## config.mk

```make
export PLATFORM = ihp-sg13g2
export DESIGN_NAME = sram_req_ctrl_flat
export DESIGN_NICKNAME = d
export VERILOG_FILES = /design/src/rtl/sram_req_ctrl_if.sv /design/src/rtl/sram_req_ctrl.sv /design/src/flat_wrapper.sv
export SDC_FILE = /design/constraint.sdc
export NUM_CORES = 1
export LEC_CHECK = 0
export ABC_CLOCK_PERIOD_IN_PS = 1400
export BUFFER_PORTS_ARGS = -buffer_cell sg13g2_buf_4
export CAP_MARGIN = 10
export CORE_MARGIN = 35
export CORE_UTILIZATION = 39
export CTS_CLUSTER_DIAMETER = 150
export DETAILED_ROUTE_END_ITERATION = 8
export PLACE_DENSITY = 0.64
export SYNTH_ARGS = -nofsm -noshare
export SYNTH_HDL_FRONTEND = slang
export SYNTH_SLANG_ARGS = --single-unit
```

## constraint.sdc

```tcl
create_clock -name clk -period 1.4 [get_ports clk]
set_clock_uncertainty 0.15 [all_clocks]
set_input_delay 0 -clock clk [delete_from_list [all_inputs] [get_ports clk]]
set_output_delay 0 -clock clk [all_outputs]
set_load 0.005 [all_outputs]
```

## src/rtl/sram_req_ctrl_if.sv

```systemverilog
// Request/response channel between the core/bus and the SRAM request controller.
// master = requester side, slave = controller side.
interface sram_req_ctrl_if;
   logic        req_valid;
   logic        req_ready;
   logic [31:0] req_addr;
   logic        req_we;
   logic [31:0] req_wdata;
   logic [3:0]  req_wstrb;
   logic        resp_valid;
   logic        resp_ready;
   logic [31:0] resp_rdata;
   logic        resp_is_write;

   modport master (
      output req_valid, req_addr, req_we, req_wdata, req_wstrb, resp_ready,
      input  req_ready, resp_valid, resp_rdata, resp_is_write
   );

   modport slave (
      input  req_valid, req_addr, req_we, req_wdata, req_wstrb, resp_ready,
      output req_ready, resp_valid, resp_rdata, resp_is_write
   );
endinterface

```

## src/rtl/sram_req_ctrl.sv

```systemverilog
// One-at-a-time word access controller driving the SRAM wrapper port.
// Latency WAIT_CYCLES+2 from request handshake to resp_valid; requests stall (never drop) until the response is taken.
module sram_req_ctrl #(
   parameter int WAIT_CYCLES = 1
) (
   input  logic               clk,
   input  logic               rst,
   sram_req_ctrl_if.slave     bus,
   output logic               io_sram_en,
   output logic               io_sram_we,
   output logic [19:0]        io_sram_addr,
   output logic [31:0]        io_sram_din,
   output logic [3:0]         io_sram_wmask,
   input  logic [31:0]        io_sram_dout
);

   localparam logic [1:0] IDLE   = 2'd0;
   localparam logic [1:0] ACCESS = 2'd1;
   localparam logic [1:0] RESP   = 2'd2;

   localparam logic [4:0] WAIT5 = 5'(WAIT_CYCLES);

   generate
      if (WAIT_CYCLES < 1 || WAIT_CYCLES > 15) begin : g_bad_wait
         $error("sram_req_ctrl: WAIT_CYCLES must be in 1..15");
      end
   endgenerate

   logic [1:0]  state;
   logic [3:0]  cnt;
   logic [4:0]  cnt_inc;
   logic        resp_valid_q;
   logic [31:0] resp_rdata_q;
   logic        resp_is_write_q;
   logic        unused_addr_bits;

   assign unused_addr_bits = ^{bus.req_addr[31:22], bus.req_addr[1:0]};

   // Widened so cnt+1 never wraps when WAIT_CYCLES is 15.
   assign cnt_inc = {1'b0, cnt} + 5'd1;

   assign bus.req_ready     = (state == IDLE);
   assign bus.resp_valid    = resp_valid_q;
   assign bus.resp_rdata    = resp_rdata_q;
   assign bus.resp_is_write = resp_is_write_q;

   always_ff @(posedge clk) begin
      if (rst) begin
         state           <= IDLE;
         cnt             <= 4'd0;
         resp_valid_q    <= 1'b0;
         resp_rdata_q    <= 32'd0;
         resp_is_write_q <= 1'b0;
         io_sram_en      <= 1'b0;
         io_sram_we      <= 1'b0;
         io_sram_addr    <= 20'd0;
         io_sram_din     <= 32'd0;
         io_sram_wmask   <= 4'd0;
      end else begin
         case (state)
            IDLE: begin
               if (bus.req_valid) begin
                  io_sram_addr  <= bus.req_addr[21:2];
                  io_sram_we    <= bus.req_we;
                  io_sram_din   <= bus.req_wdata;
                  io_sram_wmask <= bus.req_wstrb;
                  io_sram_en    <= 1'b1;
                  cnt           <= 4'd0;
                  state         <= ACCESS;
               end
            end
            ACCESS: begin
               // Final cycle has en low; read data has been stable since the first en edge.
               if (cnt == WAIT5[3:0]) begin
                  resp_rdata_q    <= io_sram_we ? 32'd0 : io_sram_dout;
                  resp_is_write_q <= io_sram_we;
                  resp_valid_q    <= 1'b1;
                  io_sram_we      <= 1'b0;
                  state           <= RESP;
               end else begin
                  cnt        <= cnt_inc[3:0];
                  io_sram_en <= (cnt_inc < WAIT5);
               end
            end
            RESP: begin
               if (bus.resp_ready) begin
                  resp_valid_q <= 1'b0;
                  state        <= IDLE;
               end
            end
            default: begin
               state      <= IDLE;
               io_sram_en <= 1'b0;
               io_sram_we <= 1'b0;
            end
         endcase
      end
   end

endmodule

```

## src/flat_wrapper.sv

```systemverilog
// flat-port wrapper written by rule: the top's interface ports become plain ports
module sram_req_ctrl_flat 
#(
   parameter int WAIT_CYCLES = 1
)
  (clk, rst, io_sram_en, io_sram_we, io_sram_addr, io_sram_din, io_sram_wmask, io_sram_dout, bus_req_valid, bus_req_addr, bus_req_we, bus_req_wdata, bus_req_wstrb, bus_resp_ready, bus_req_ready, bus_resp_valid, bus_resp_rdata, bus_resp_is_write);
  sram_req_ctrl_if bus_i ();
  input  logic clk;
  input  logic rst;
  output logic io_sram_en;
  output logic io_sram_we;
  output logic [19:0] io_sram_addr;
  output logic [31:0] io_sram_din;
  output logic [3:0] io_sram_wmask;
  input  logic [31:0] io_sram_dout;
  input wire logic [$bits(bus_i.req_valid)-1:0] bus_req_valid;
  input wire logic [$bits(bus_i.req_addr)-1:0] bus_req_addr;
  input wire logic [$bits(bus_i.req_we)-1:0] bus_req_we;
  input wire logic [$bits(bus_i.req_wdata)-1:0] bus_req_wdata;
  input wire logic [$bits(bus_i.req_wstrb)-1:0] bus_req_wstrb;
  input wire logic [$bits(bus_i.resp_ready)-1:0] bus_resp_ready;
  output wire logic [$bits(bus_i.req_ready)-1:0] bus_req_ready;
  output wire logic [$bits(bus_i.resp_valid)-1:0] bus_resp_valid;
  output wire logic [$bits(bus_i.resp_rdata)-1:0] bus_resp_rdata;
  output wire logic [$bits(bus_i.resp_is_write)-1:0] bus_resp_is_write;
  assign bus_i.req_valid = bus_req_valid;
  assign bus_i.req_addr = bus_req_addr;
  assign bus_i.req_we = bus_req_we;
  assign bus_i.req_wdata = bus_req_wdata;
  assign bus_i.req_wstrb = bus_req_wstrb;
  assign bus_i.resp_ready = bus_resp_ready;
  assign bus_req_ready = bus_i.req_ready;
  assign bus_resp_valid = bus_i.resp_valid;
  assign bus_resp_rdata = bus_i.resp_rdata;
  assign bus_resp_is_write = bus_i.resp_is_write;
  sram_req_ctrl #(.WAIT_CYCLES(WAIT_CYCLES)) u_core (.clk(clk), .rst(rst), .bus(bus_i), .io_sram_en(io_sram_en), .io_sram_we(io_sram_we), .io_sram_addr(io_sram_addr), .io_sram_din(io_sram_din), .io_sram_wmask(io_sram_wmask), .io_sram_dout(io_sram_dout));
endmodule
```

## ihp-sg13g2_excerpts/config.mk

```make
# Excerpt of ihp-sg13g2/config.mk
# The design's config.mk overrides what is set with ?=.
export DONT_USE_CELLS += \
sg13g2_lgcp_1 \
sg13g2_sighold \
sg13g2_slgcp_1 \
sg13g2_dfrbp_2
export CORE_MARGIN ?= 17.5
export PLACE_DENSITY ?= 0.65
export MIN_ROUTING_LAYER    ?= Metal2
export MAX_ROUTING_LAYER    ?= Metal5
```

## ihp-sg13g2_excerpts/tech.lef

```lef
# Excerpt of ihp-sg13g2/lef/sg13g2_tech.lef
LAYER Metal2
  TYPE ROUTING ;
  DIRECTION VERTICAL ;
  PITCH 0.48 ;
  WIDTH 0.20 ;
END Metal2
LAYER Metal3
  TYPE ROUTING ;
  DIRECTION HORIZONTAL ;
  PITCH 0.42 ;
  WIDTH 0.20 ;
END Metal3
LAYER Metal4
  TYPE ROUTING ;
  DIRECTION VERTICAL ;
  PITCH 0.48 ;
  WIDTH 0.20 ;
END Metal4
LAYER Metal5
  TYPE ROUTING ;
  DIRECTION HORIZONTAL ;
  PITCH 0.42 ;
  WIDTH 0.20 ;
END Metal5
# Excerpt of ihp-sg13g2/lef/sg13g2_stdcell.lef
SITE CoreSite
  CLASS CORE ;
  SIZE 0.48 BY 3.78 ;
END CoreSite
```

## ihp-sg13g2_excerpts/setRC.tcl

```tcl
# Excerpt of ihp-sg13g2/setRC.tcl
# kohm/um and pF/um, for estimates until the routed wires are extracted.
set_layer_rc -layer Metal2 -resistance 2.53519E-03 -capacitance 1.69121E-04
set_layer_rc -layer Metal3 -resistance 1.54329E-03 -capacitance 1.82832E-04
set_layer_rc -layer Metal4 -resistance 6.31424E-04 -capacitance 1.66454E-04
set_layer_rc -layer Metal5 -resistance 6.84051E-04 -capacitance 8.57431E-05
set_wire_rc -signal -resistance 2.07259E-03 -capacitance 1.73072E-04
set_wire_rc -clock -resistance 2.48603E-03 -capacitance 1.44812E-04
```

## ihp-sg13g2_excerpts/cells.lib

```liberty
/* Parts of the Liberty data used for synthesis and timing (excerpt, values as in the source). It
   holds, for a selection of cell families, the type with the most total area after synthesis (run
   1). Some cells of the worst setup path after synthesis (run 1) are included. Delay tables are
   given for some arcs of that path. Everything else is left out. */
/* ihp-sg13g2/lib/sg13g2_stdcell_typ_1p20V_25C.lib */
library (sg13g2_stdcell_typ_1p20V_25C) {
  delay_model : table_lookup;
  capacitive_load_unit (1,pf);
  leakage_power_unit : "1pW";
  time_unit : "1ns";
  voltage_unit : "1V";
  nom_temperature : 25;
  nom_voltage : 1.2;
  operating_conditions (sg13g2_stdcell_typ_1p20V_25C) {
    process : 1;
    temperature : 25;
    voltage : 1.2;
  }
  lu_table_template (TIMING_DELAY_7x7ds1) {
    variable_1 : input_net_transition;
    variable_2 : total_output_net_capacitance;
  }
  cell (sg13g2_a21oi_1) {
    area : 9.072;
    cell_leakage_power : 114.477;
    pin (Y) {
      direction : "output";
      function : "!((A1*A2)+B1)";
    }
    pin (A1) {
      direction : "input";
      capacitance : 0.00301392;
    }
    pin (A2) {
      direction : "input";
      capacitance : 0.00304949;
    }
    pin (B1) {
      direction : "input";
      capacitance : 0.00287829;
    }
  }
  cell (sg13g2_buf_16) {
    area : 45.36;
    cell_leakage_power : 1385.39;
    pin (X) {
      direction : "output";
      function : "A";
    }
    pin (A) {
      direction : "input";
      capacitance : 0.0170499;
    }
  }
  cell (sg13g2_dfrbpq_1) {
    area : 48.9888;
    cell_leakage_power : 510.516;
    pin (Q) {
      direction : "output";
      function : "IQ";
      timing () {
        related_pin : "CLK";
        timing_sense : non_unate;
        timing_type : rising_edge;
        cell_rise (TIMING_DELAY_7x7ds1) {
          index_1 ("0.0186, 0.0966, 0.174, 0.3294, 0.6408, 1.263, 2.5074");
          index_2 ("0.001, 0.0234, 0.039, 0.0648, 0.108, 0.18, 0.3");
          values ( \
            "0.156312, 0.221556, 0.264872, 0.336742, 0.456284, 0.655461, 0.98727", \
            "0.193883, 0.259702, 0.303134, 0.374646, 0.494267, 0.693571, 1.02603", \
            "0.219552, 0.28525, 0.328671, 0.400172, 0.519756, 0.718981, 1.05283", \
            "0.258003, 0.323679, 0.367198, 0.438686, 0.558207, 0.75734, 1.0894", \
            "0.313349, 0.378983, 0.422406, 0.494019, 0.613563, 0.812697, 1.14462", \
            "0.389671, 0.455303, 0.498808, 0.570266, 0.689911, 0.889149, 1.22102", \
            "0.492522, 0.55849, 0.601935, 0.673454, 0.793027, 0.992345, 1.32417" \
          );
        }
      }
    }
    pin (CLK) {
      direction : "input";
      capacitance : 0.00276968;
    }
    pin (D) {
      direction : "input";
      capacitance : 0.00141962;
    }
    pin (RESET_B) {
      direction : "input";
      capacitance : 0.00508666;
    }
    ff (IQ,IQN) {
      clear : "RESET_B'";
      clocked_on : "CLK";
      next_state : "D";
    }
  }
  cell (sg13g2_nand2_1) {
    area : 7.2576;
    cell_leakage_power : 81.2456;
    pin (Y) {
      direction : "output";
      function : "!(A*B)";
    }
    pin (A) {
      direction : "input";
      capacitance : 0.00288593;
    }
    pin (B) {
      direction : "input";
      capacitance : 0.00297812;
    }
  }
  cell (sg13g2_nand3b_1) {
    area : 12.7008;
    pin (Y) {
      direction : "output";
      function : "!(!A_N*B*C)";
      timing () {
        related_pin : "C";
        timing_sense : negative_unate;
        timing_type : combinational;
        cell_fall (TIMING_DELAY_7x7ds1) {
          index_1 ("0.0186, 0.0966, 0.174, 0.3294, 0.6408, 1.263, 2.5074");
          index_2 ("0.001, 0.0234, 0.039, 0.0648, 0.108, 0.18, 0.3");
          values ( \
            "0.0602347, 0.196311, 0.289526, 0.443685, 0.701302, 1.13078, 1.84671", \
            "0.0852217, 0.226951, 0.320666, 0.475036, 0.733121, 1.16292, 1.87931", \
            "0.10193, 0.253028, 0.347963, 0.502714, 0.761096, 1.19073, 1.90678", \
            "0.125252, 0.297875, 0.3982, 0.556315, 0.81563, 1.24579, 1.96327", \
            "0.156048, 0.372453, 0.48493, 0.655241, 0.923731, 1.35708, 2.07363", \
            "0.194118, 0.488339, 0.623842, 0.820704, 1.115, 1.57035, 2.29791", \
            "0.252543, 0.653643, 0.835225, 1.07949, 1.42691, 1.93549, 2.71271" \
          );
        }
      }
    }
    pin (A_N) {
      direction : "input";
      capacitance : 0.00222256;
    }
    pin (B) {
      direction : "input";
      capacitance : 0.00297309;
    }
    pin (C) {
      direction : "input";
      capacitance : 0.00298984;
    }
  }
  cell (sg13g2_nor2_1) {
    area : 7.2576;
    cell_leakage_power : 82.9235;
    pin (Y) {
      direction : "output";
      function : "!(A+B)";
    }
    pin (A) {
      direction : "input";
      capacitance : 0.00304068;
    }
    pin (B) {
      direction : "input";
      capacitance : 0.00291906;
    }
  }
}
```

# --- Cells and area after synthesis (run 1), for the excerpt's cell types ---
synth_cell_usage:
  columns: ["lib_cell", "count", "total_area_um2"]
  rows:
  - ["dfrbpq_1", 98, 4800.9]
  - ["nand2_1", 150, 1088.6]
  - ["a21oi_1", 95, 861.8]
  - ["nand3b_1", 34, 431.8]
  - ["buf_16", 3, 136.1]
  - ["nor2_1", 8, 58.1]
  - ["types not in the excerpt (20)", 59, 613.2]
  - ["all cells", 447, 7990.5]

# --- Worst setup path after synthesis (run 1), arc by arc ---
# No wires, ideal clock.
synth_launch:
  path_kind: "reg-to-reg"
  launch_clk_at_ns: 0.0000
synth_path_arcs:
  columns: ["lib_cell", "arc", "edge_in_out", "in_slew_ns", "fanout", "load_pF", "arc_delay_ns"]
  rows:
  - ["dfrbpq_1", "CLK -> Q", "rise -> rise", 0.0000, 6, 0.0174, 0.1950]
  - ["nor2b_2", "B_N -> Y", "rise -> rise", 0.0800, 3, 0.0088, 0.1315]
  - ["and3_1", "C -> X", "rise -> rise", 0.0581, 1, 0.0087, 0.1437]
  - ["buf_8", "A -> X", "rise -> rise", 0.0546, 6, 0.0613, 0.0971]
  - ["buf_16", "A -> X", "rise -> rise", 0.0449, 10, 0.0311, 0.0746]
  - ["nand3b_1", "C -> Y", "rise -> fall", 0.0229, 1, 0.0030, 0.0738]
  - ["a21oi_1", "A2 -> Y", "fall -> rise", 0.0538, 1, 0.0014, 0.0701]
synth_path_end:
  arrival_ns: 0.7859
  t_required_ns: 1.1238
  slack_ns: 0.3379

==> results of run 1 <==
[path summary, 6_finish.rpt]
kind	endpoint	slack (ns)	cells after the start
min reg2reg	u_core.bus.resp_rdata[2]	0.15	2
max	u_core.cnt[0]	0.09	5
min	u_core.io_sram_din[22]	0.10	4
max reg2reg	u_core.cnt[0]	0.09	5
[state kept, by name, indices dropped and copies added, names as in the netlist]
register	flops
u_core.bus.resp_rdata	32
u_core.io_sram_din	32
u_core.io_sram_addr	20
u_core.cnt	4
u_core.io_sram_wmask	4
u_core.state	2
u_core.bus.resp_is_write	1
u_core.bus.resp_valid	1
u_core.io_sram_en	1
u_core.io_sram_we	1
[worst min-delay path: cells and delay by family]
family          cells  cell delay (ns)
buf+inv             2             0.43
compound gates      1             0.05
simple gates        1             0.03
[logic make-up after synthesis]
group / Yosys count / share of synthesized area (%)
AO/OA/AOI/OAI: 101 / 11.6
XOR/XNOR: 1 / 0.182
buffers and inverters: 40 / 6.31
flip-flops: 98 / 60.1
multiplexers: 2 / 0.454
other: 1 / 0.0908
AND/OR/NAND/NOR: 204 / 21.3
[power breakdown]
group / internal [mW] / switching (mW) / total [mW]
Clock: 1.74 / 0.847 / 2.59
Sequential: 3.98 / 0.0531 / 4.04
Combinational: 0.547 / 0.368 / 0.915
[layout make-up]
class | instances | area, µm²
Timing Repair Buffer | 340 | 4750
Clock inverter | 14 | 76.2
Clock buffer | 17 | 749
Fill cell | 929 | 6210
Tie cell | 98 | 711
Inverter | 4 | 21.8
Sequential cell | 98 | 4800
Multi-Input combinational cell | 308 | 2680
[routing by layer]
layer | GRT usage, % | vias up
Metal1 | - | 2313
Metal2 | 17.9 | 1890
Metal3 | 10.1 | 40
Metal4 | 0.144 | 0
Metal5 | 0 | -
[synth_stat cells]
| library cell | count |
|---|---|
| sg13g2_nand2b_1 | 1 |
| sg13g2_xor2_1 | 1 |
| sg13g2_a22oi_1 | 2 |
| sg13g2_buf_16 | 3 |
| sg13g2_nand3b_1 | 34 |
| sg13g2_dfrbpq_1 | 98 |
| sg13g2_tiehi | 1 |
| sg13g2_o21ai_1 | 3 |
| sg13g2_mux2_1 | 2 |
| sg13g2_buf_1 | 17 |
| sg13g2_buf_2 | 10 |
| sg13g2_nand2_1 | 150 |
| sg13g2_nand4_1 | 1 |
| sg13g2_inv_1 | 4 |
| sg13g2_nor2_2 | 1 |
| sg13g2_nor2b_2 | 2 |
| sg13g2_buf_8 | 5 |
| sg13g2_nand3_1 | 1 |
| sg13g2_buf_4 | 1 |
| sg13g2_nor2b_1 | 1 |
| sg13g2_a21oi_1 | 95 |
| sg13g2_nor2_1 | 8 |
| sg13g2_a221oi_1 | 1 |
| sg13g2_and2_1 | 1 |
| sg13g2_nor3_1 | 3 |
| sg13g2_and3_1 | 1 |
[stage by stage]
| stage | instances | hold slack [ns] | utilization, % | worst slack [ns] | total power, mW |
|---|---|---|---|---|---|
| after floorplan | 544 | -0.0442 | - | 0.338 | 4.38 |
| after global placement | 750 | 0.0213 | 56.8 | 0.173 | 4.79 |
| after detailed placement | 750 | 0.0249 | 56.8 | 0.130 | 4.80 |
| after CTS | 879 | 0.0807 | 68.9 | 0.0649 | 7.61 |
| after global routing | 879 | 0.0952 | 68.9 | 0.0244 | 7.78 |
| final | 879 | 0.103 | 68.9 | 0.0900 | 7.54 |
[repair_timing]
action,4_1_cts,5_1_grt
resized for setup,0,1
setup endpoints to repair,0,1
hold buffers,98,0
endpoints found under the hold margin,98,0
setup buffers,0,0
[cell usage in the layout, fill, tap and decap left out, types with 2 or more instances in the layout]
cell type,instances
sg13g2_a21oi_1,95
sg13g2_buf_2,7
sg13g2_mux2_1,2
sg13g2_nor2b_2,2
sg13g2_a22oi_1,2
sg13g2_dfrbpq_1,98
sg13g2_nand2_1,150
sg13g2_tiehi,98
sg13g2_buf_1,47
sg13g2_nor2_1,8
sg13g2_buf_8,3
sg13g2_buf_16,16
sg13g2_buf_4,186
sg13g2_dlygate4sd3_1,98
sg13g2_o21ai_1,3
sg13g2_inv_1,18
sg13g2_nand3b_1,34
sg13g2_nor3_1,3
==> impl.org, run 1 <==
** Floorplanning
- Ports placed on the boundary :: just under 200
- The die covers about 45000 µm².
- Starting utilization of the core area :: 39.9%
- Height of the die :: roughly 210 µm
- Tap cells :: 0
- In this run the standard cell core region covers 20000 µm².
- Standard-cell row count :: 37
- The die is about 210 µm wide.

** Global route
- Across every metal layer, demand over resource in global routing totals about 6.8%.
- Number of antenna violations at the first check in global routing :: 0
- The first global-routing pass estimated between 30000 and 40000 µm of wire.
- Number of global-route vias before repair :: between 4000 and 5000
- Entering global routing, the biggest net connects 17 pins.
- GRT Residual Overflow :: 0

** Route
- The routed design uses about 9600 µm of Metal3 wire.
- The first routing iteration left 178 violations.
- Metal2 layer wirelength in the final routing :: about 14000 µm
- The count of nets left with antenna violations once routing finished came out at 0.
- After detailed routing, the number of remaining DRC violations is 0.
- Summed over all nets, wire length on Metal4 after detailed routing comes to 268 µm.
- Final routed wirelength across all metal layers :: approximately 24000 µm
- The first TritonRoute pass finished after 4 iterations.
- Via-to-Cell Ratio :: 4.83
- Detailed routing inserted a total of around 4200 vias.
- Highest routed layer :: Metal4
- Wire length per cell :: between 20 and 30 µm

** Critical path
- For this run, the slowest stage of the critical path takes 0.40 ns.
- Data on the critical path is required at its endpoint by 1.41 ns.
- Dominant delay contributor by cell family on the critical path :: buffers and inverters
- Of all nets on the critical path, the largest fanout is 6.
- The signal on the critical path passes through buf_1 -> buf_1 -> o21ai_1 -> dlygate4sd3_1 -> a21oi_1.
- Reg-to-reg startpoint :: u_core.state[0]
- The critical path in this run is classified as flip-flop to flip-flop.
- Among the stages of the critical path, the cell type that occurs most often is sg13g2_buf_1.
- The number of buffers and inverters on the critical path is 3.
- STA classifies the critical path endpoint as a flip-flop.
- At the worst endpoint, the arrival time is around 1.3 ns.
- Cell at the slowest stage of the critical path :: sg13g2_dlygate4sd3_1
- Crit start category :: flip-flop
- Tracing the worst setup path back leads to its startpoint at u_core.state[0].

** STA
- The total count of hold-check failures in the final report came to 0.
- Peak Freq :: approximately 0.76 GHz
- The final count of pins violating max slew was 0.
- At the pin with the least slew margin, the transition time is ~0.22 ns.
- Max-fanout violation count :: 1
- The final critical path takes up 93.6% of the cycle.
- Finish-stage setup viols :: 0
- For the final routed database, the setup TNS stands at 0 ns.
- Measured against its own limit, the worst slew margin works out to between 90% and 100%.
- Period minus WS final :: approximately 1.3 ns
- Setup repair after global routing left no endpoint under its margin.

** CTS
- Root buffer cell :: sg13g2_buf_8
- Clock insertion delay at the later pin of the skew report :: 0.29 ns
- The H-tree generated during clock tree synthesis spans 4 levels.
- Clock-pin slew was measured on the worst setup and hold paths at about 0.030 ns.
- TritonCTS clock tree :: built
- The clock passes through at most 2 buffers.
- Sinks on the clock net :: roughly 100
- TritonCTS created 17 clock buffers.

** Yosys
- Summing the sequential cell areas from Yosys gives 60.1% of the chip area.
- Yosys top cell area share :: 60.1%
- Synth cell types :: 26
- In this run the mean area of a mapped cell was 17.9 µm².
- sg13g2_dfrbpq_1 takes more of the synthesized area than any other cell.
- Netlist area before placement :: roughly 8000 µm²
- The cell count after synthesis came out at roughly 450.
- Synth warn :: 1
- Post-synthesis sequential element count :: between 90 and 100
- Main area contributors after synthesis :: sg13g2_dfrbpq_1 60%, sg13g2_nand2_1 14%, sg13g2_a21oi_1 11%

** Pwr
- Power density normalized to cell area :: about 550 nW/µm²
- Static leakage :: about 520 nW
- Max VDD drop :: about 8.6 mV

** Status
- Violated checks :: fanout limit
- Run status :: complete, but fails checks

** Cells and area
- Compared with the post-synthesis result, the final layout area differs by 72.6%.
- Summing all non-filler instances in the final layout gives an area of approximately 14000 µm².
- 0 antenna diodes ended up in the layout.
- Fraction of final layout cells sized beyond drive strength 1 :: between 20% and 30%
- The final layout contains around 970 nets.

** Run
- Total of max-cap violations :: 0

** Worst hold path
- The worst hold path begins at bus_req_wdata[22].
- Kind of path behind the tightest hold check :: primary input to flip-flop

** Placement
- The congestion estimate from routability-driven global placement came to ~0.58.
- Input and output buffers added on the ports amount to approximately 190.
- Final HPWL from detailed placement :: around 19000 µm
- Placement Cell Area :: about 11000 µm²
Power figures use the tool's default switching activity.
==> run 2: changes to the inputs <==
Settings changed: CELL_PAD_IN_SITES_DETAIL_PLACEMENT set to 0, CELL_PAD_IN_SITES_GLOBAL_PLACEMENT set to 2, CORE_UTILIZATION 39 to 31, PLACE_DENSITY 0.64 to 0.78.
==> run 2 against run 1 <==
- design area up 0.33%
- core utilization down 13 points
- wire length up 1.1%
- the run still ends with fanout limit unresolved
- global-route usage down 0.87 points
- clock power about the same
- final cell count down 0.23%
- register-to-register slack worse by 0.02 ns
- critical path depth up 2
==> impl.org, run 2 (synthesis results as in run 1) <==
** Cells and area
- P&R area growth vs syn :: 73.2%
- Counting the fill cells in the layout gives about 1300.
- Final layout net count :: 970
- Most common library cell in the layout ignoring fill and taps :: sg13g2_buf_4
- The number of antenna diodes in the final layout is 0.
- The top cell types in the final layout, fill and taps aside, are 188 x sg13g2_buf_4, 150 x sg13g2_nand2_1, 98 x sg13g2_dfrbpq_1, 98 x sg13g2_tiehi.
- Of the cells placed in the final design, the portion with a size suffix greater than 1 is approximately 26%.

** Global route
- Summed over all layers, the global routing overflow is 0.
- Maximum number of pins on one net before global-route repair :: 17
- Total global routing track utilization :: 5.96%
- The initial antenna violation count came to 0.
- Number of global-route vias before repair :: 4526
- First-pass GRT wire length :: roughly 35000 µm

** Route
- First drt pass iteration count :: 4
- Via-to-Cell Ratio :: 4.79
- Wire length per cell :: around 27 µm
- Count of unresolved DRC violations after routing :: 0
- In this run, the number of DRC markers left after iteration 0 of detailed routing was between 100 and 150.
- Antenna Violating Nets Remaining :: 0
- After detailed routing, the total wire length is 23800 µm.
- Across all layers, the routed design uses around 4200 vias.

** STA
- Final Max Slew Viols :: 0
- In this run the tightest slew margin relative to its limit is between 90 and 100%.
- Summed over all failing endpoints, the final setup total negative slack is 0 ns.
- The number of max-fanout violations in the final report came to 1.
- For the pin with the worst max-slew slack, the measured transition is about 0.24 ns.
- Setup slack closes at 0.0738 ns.
- The worst path needs approximately 1.3 ns of the cycle, external delays included.
- Setup repair after global routing left no endpoint under its margin.
- Peak Freq :: around 0.75 GHz
- Of the available clock period, the critical path in the final layout requires 94.7%.
- Setup violations remaining at the end of the flow were counted as 0.
- Hold Violations, Final :: 0

** Placement
- Count of input and output buffers :: about 190
- At the end of routability-driven placement, the weighted congestion stood at roughly 0.58.
- Before CTS, the worst setup slack after placement is roughly 0.094 ns.
- Final HPWL from detailed placement :: roughly 19000 µm

** Status
- The run finished, with violations left.
- Violated checks :: fanout limit

** Worst hold path
- The tightest min-delay check is of the primary input to flip-flop type.

** Floorplanning
- The die is around 230 µm wide.
- Tap cells :: 0
- Ports placed on the boundary :: between 150 and 200
- Row generation in the floorplan step produced 41 rows.
- Floorplan core area :: about 25000 µm²
- Total die area :: approximately 53000 µm²
- Height of the die :: roughly 230 µm
- Starting utilization of the core area :: between 30 and 40%

** Critical path
- Of all nets on the critical path, the largest fanout is 8.
- STA classifies the critical path startpoint as a flip-flop.
- Required time worst endpoint :: roughly 1.4 ns
- The worst setup path is captured at a flip-flop.
- Data arrival time of the critical path :: 1.35 ns
- Worst setup path class :: flip-flop to flip-flop

** Pwr
- Power density normalized to cell area :: between 500 and 600 nW/µm²
- Static leakage :: between 800 and 900 nW
- IR analysis of the VDD net gives a maximum drop of slightly above 7 mV.

** CTS
- Clock insertion delay at the later pin of the skew report :: approximately 0.30 ns
- Sinks on the clock net :: 98
- Largest buffer count on any clock path :: 2
- TritonCTS built the clock tree.
- After clock tree synthesis, the clock-pin slew on the worst setup and hold paths is ~0.030 ns.
- Maximum level of the CTS H-tree :: 4
- Root buffer cell :: sg13g2_buf_8
- Inserted Clock Buffers :: 17

** Run
- Total of max-cap violations :: 0
==> run 2: cell count changes in the layout (fill, tap and decap cells not counted), moves of 2 or more <==
cell	before	now
sg13g2_buf_2	7	9
sg13g2_buf_1	47	40
sg13g2_buf_8	3	7
sg13g2_buf_4	186	188
sg13g2_dlygate4sd3_1	98	95
==> run 2: final cells by class <==
cell class,count,area (µm²),share of cell area [%]
Sequential cell,98,4800,34.7
Clock inverter,14,76.2,0.551
Inverter,4,21.8,0.157
Multi-Input combinational cell,308,2680,19.4
Tie cell,98,711,5.14
Clock buffer,17,749,5.42
Timing Repair Buffer,338,4790,34.6
==> run 2: timing repair <==
| action | CTS | global route |
|---|---|---|
| resized for setup | 0 | 5 |
| setup buffers | 0 | 2 |
| hold buffers | 95 | 0 |
| endpoints found under the hold margin | 98 | 0 |
| endpoints found under the setup margin | 0 | 6 |
==> run 2: through the flow <==
step                      hold slack (ns)  instances  instance area (µm²)  power [mW]  util [%]
final                              0.0790        877                13800        7.57      55.7
after detailed placement           0.0219        749                11400        4.82      46.0
after global placement             0.0209        749                11400        4.81      46.0
after floorplan                   -0.0442        544                 8690        4.38         -
after CTS                          0.0693        875                13800        7.65      55.6
after global routing               0.0790        877                13800        7.84      55.7
==> run 2: metal layers <==
| layer | wire length [µm] | up-vias | GRT usage [%] | share of wire (%) |
|---|---|---|---|---|
| Metal5 | 0 | - | 0 | 0 |
| Metal3 | 9730 | 40 | 9.09 | 41 |
| Metal4 | 271 | 0 | 0 | 1.1 |
| Metal2 | 13800 | 1846 | 15.4 | 58 |
| Metal1 | - | 2311 | - | - |
==> run 2: worst max-delay path, stage by stage (launching register included) <==
cell	delay, ns
sg13g2_dfrbpq_1	0.18
sg13g2_buf_4	0.09
sg13g2_nor2_2	0.07
sg13g2_and2_2	0.13
sg13g2_buf_8	0.09
sg13g2_nand2_1	0.05
sg13g2_dlygate4sd3_1	0.38
sg13g2_a21oi_1	0.07
==> run 2: worst paths after layout <==
kind | startpoint | endpoint | slack, ns | cells past startpoint
setup / recovery | u_core.state[0] | u_core.io_sram_din[13] | 0.07 | 7
hold / removal | rst | u_core.io_sram_we | 0.08 | 3
setup reg to reg | u_core.state[0] | u_core.io_sram_din[13] | 0.07 | 7
hold reg to reg | u_core.bus.resp_rdata[22] | u_core.bus.resp_rdata[22] | 0.14 | 2
==> run 2: power by group <==
part / switching, mW / internal (mW) / total, mW
Sequential: 0.0535 / 3.98 / 4.04
Combinational: 0.365 / 0.558 / 0.923
Clock: 0.865 / 1.74 / 2.61
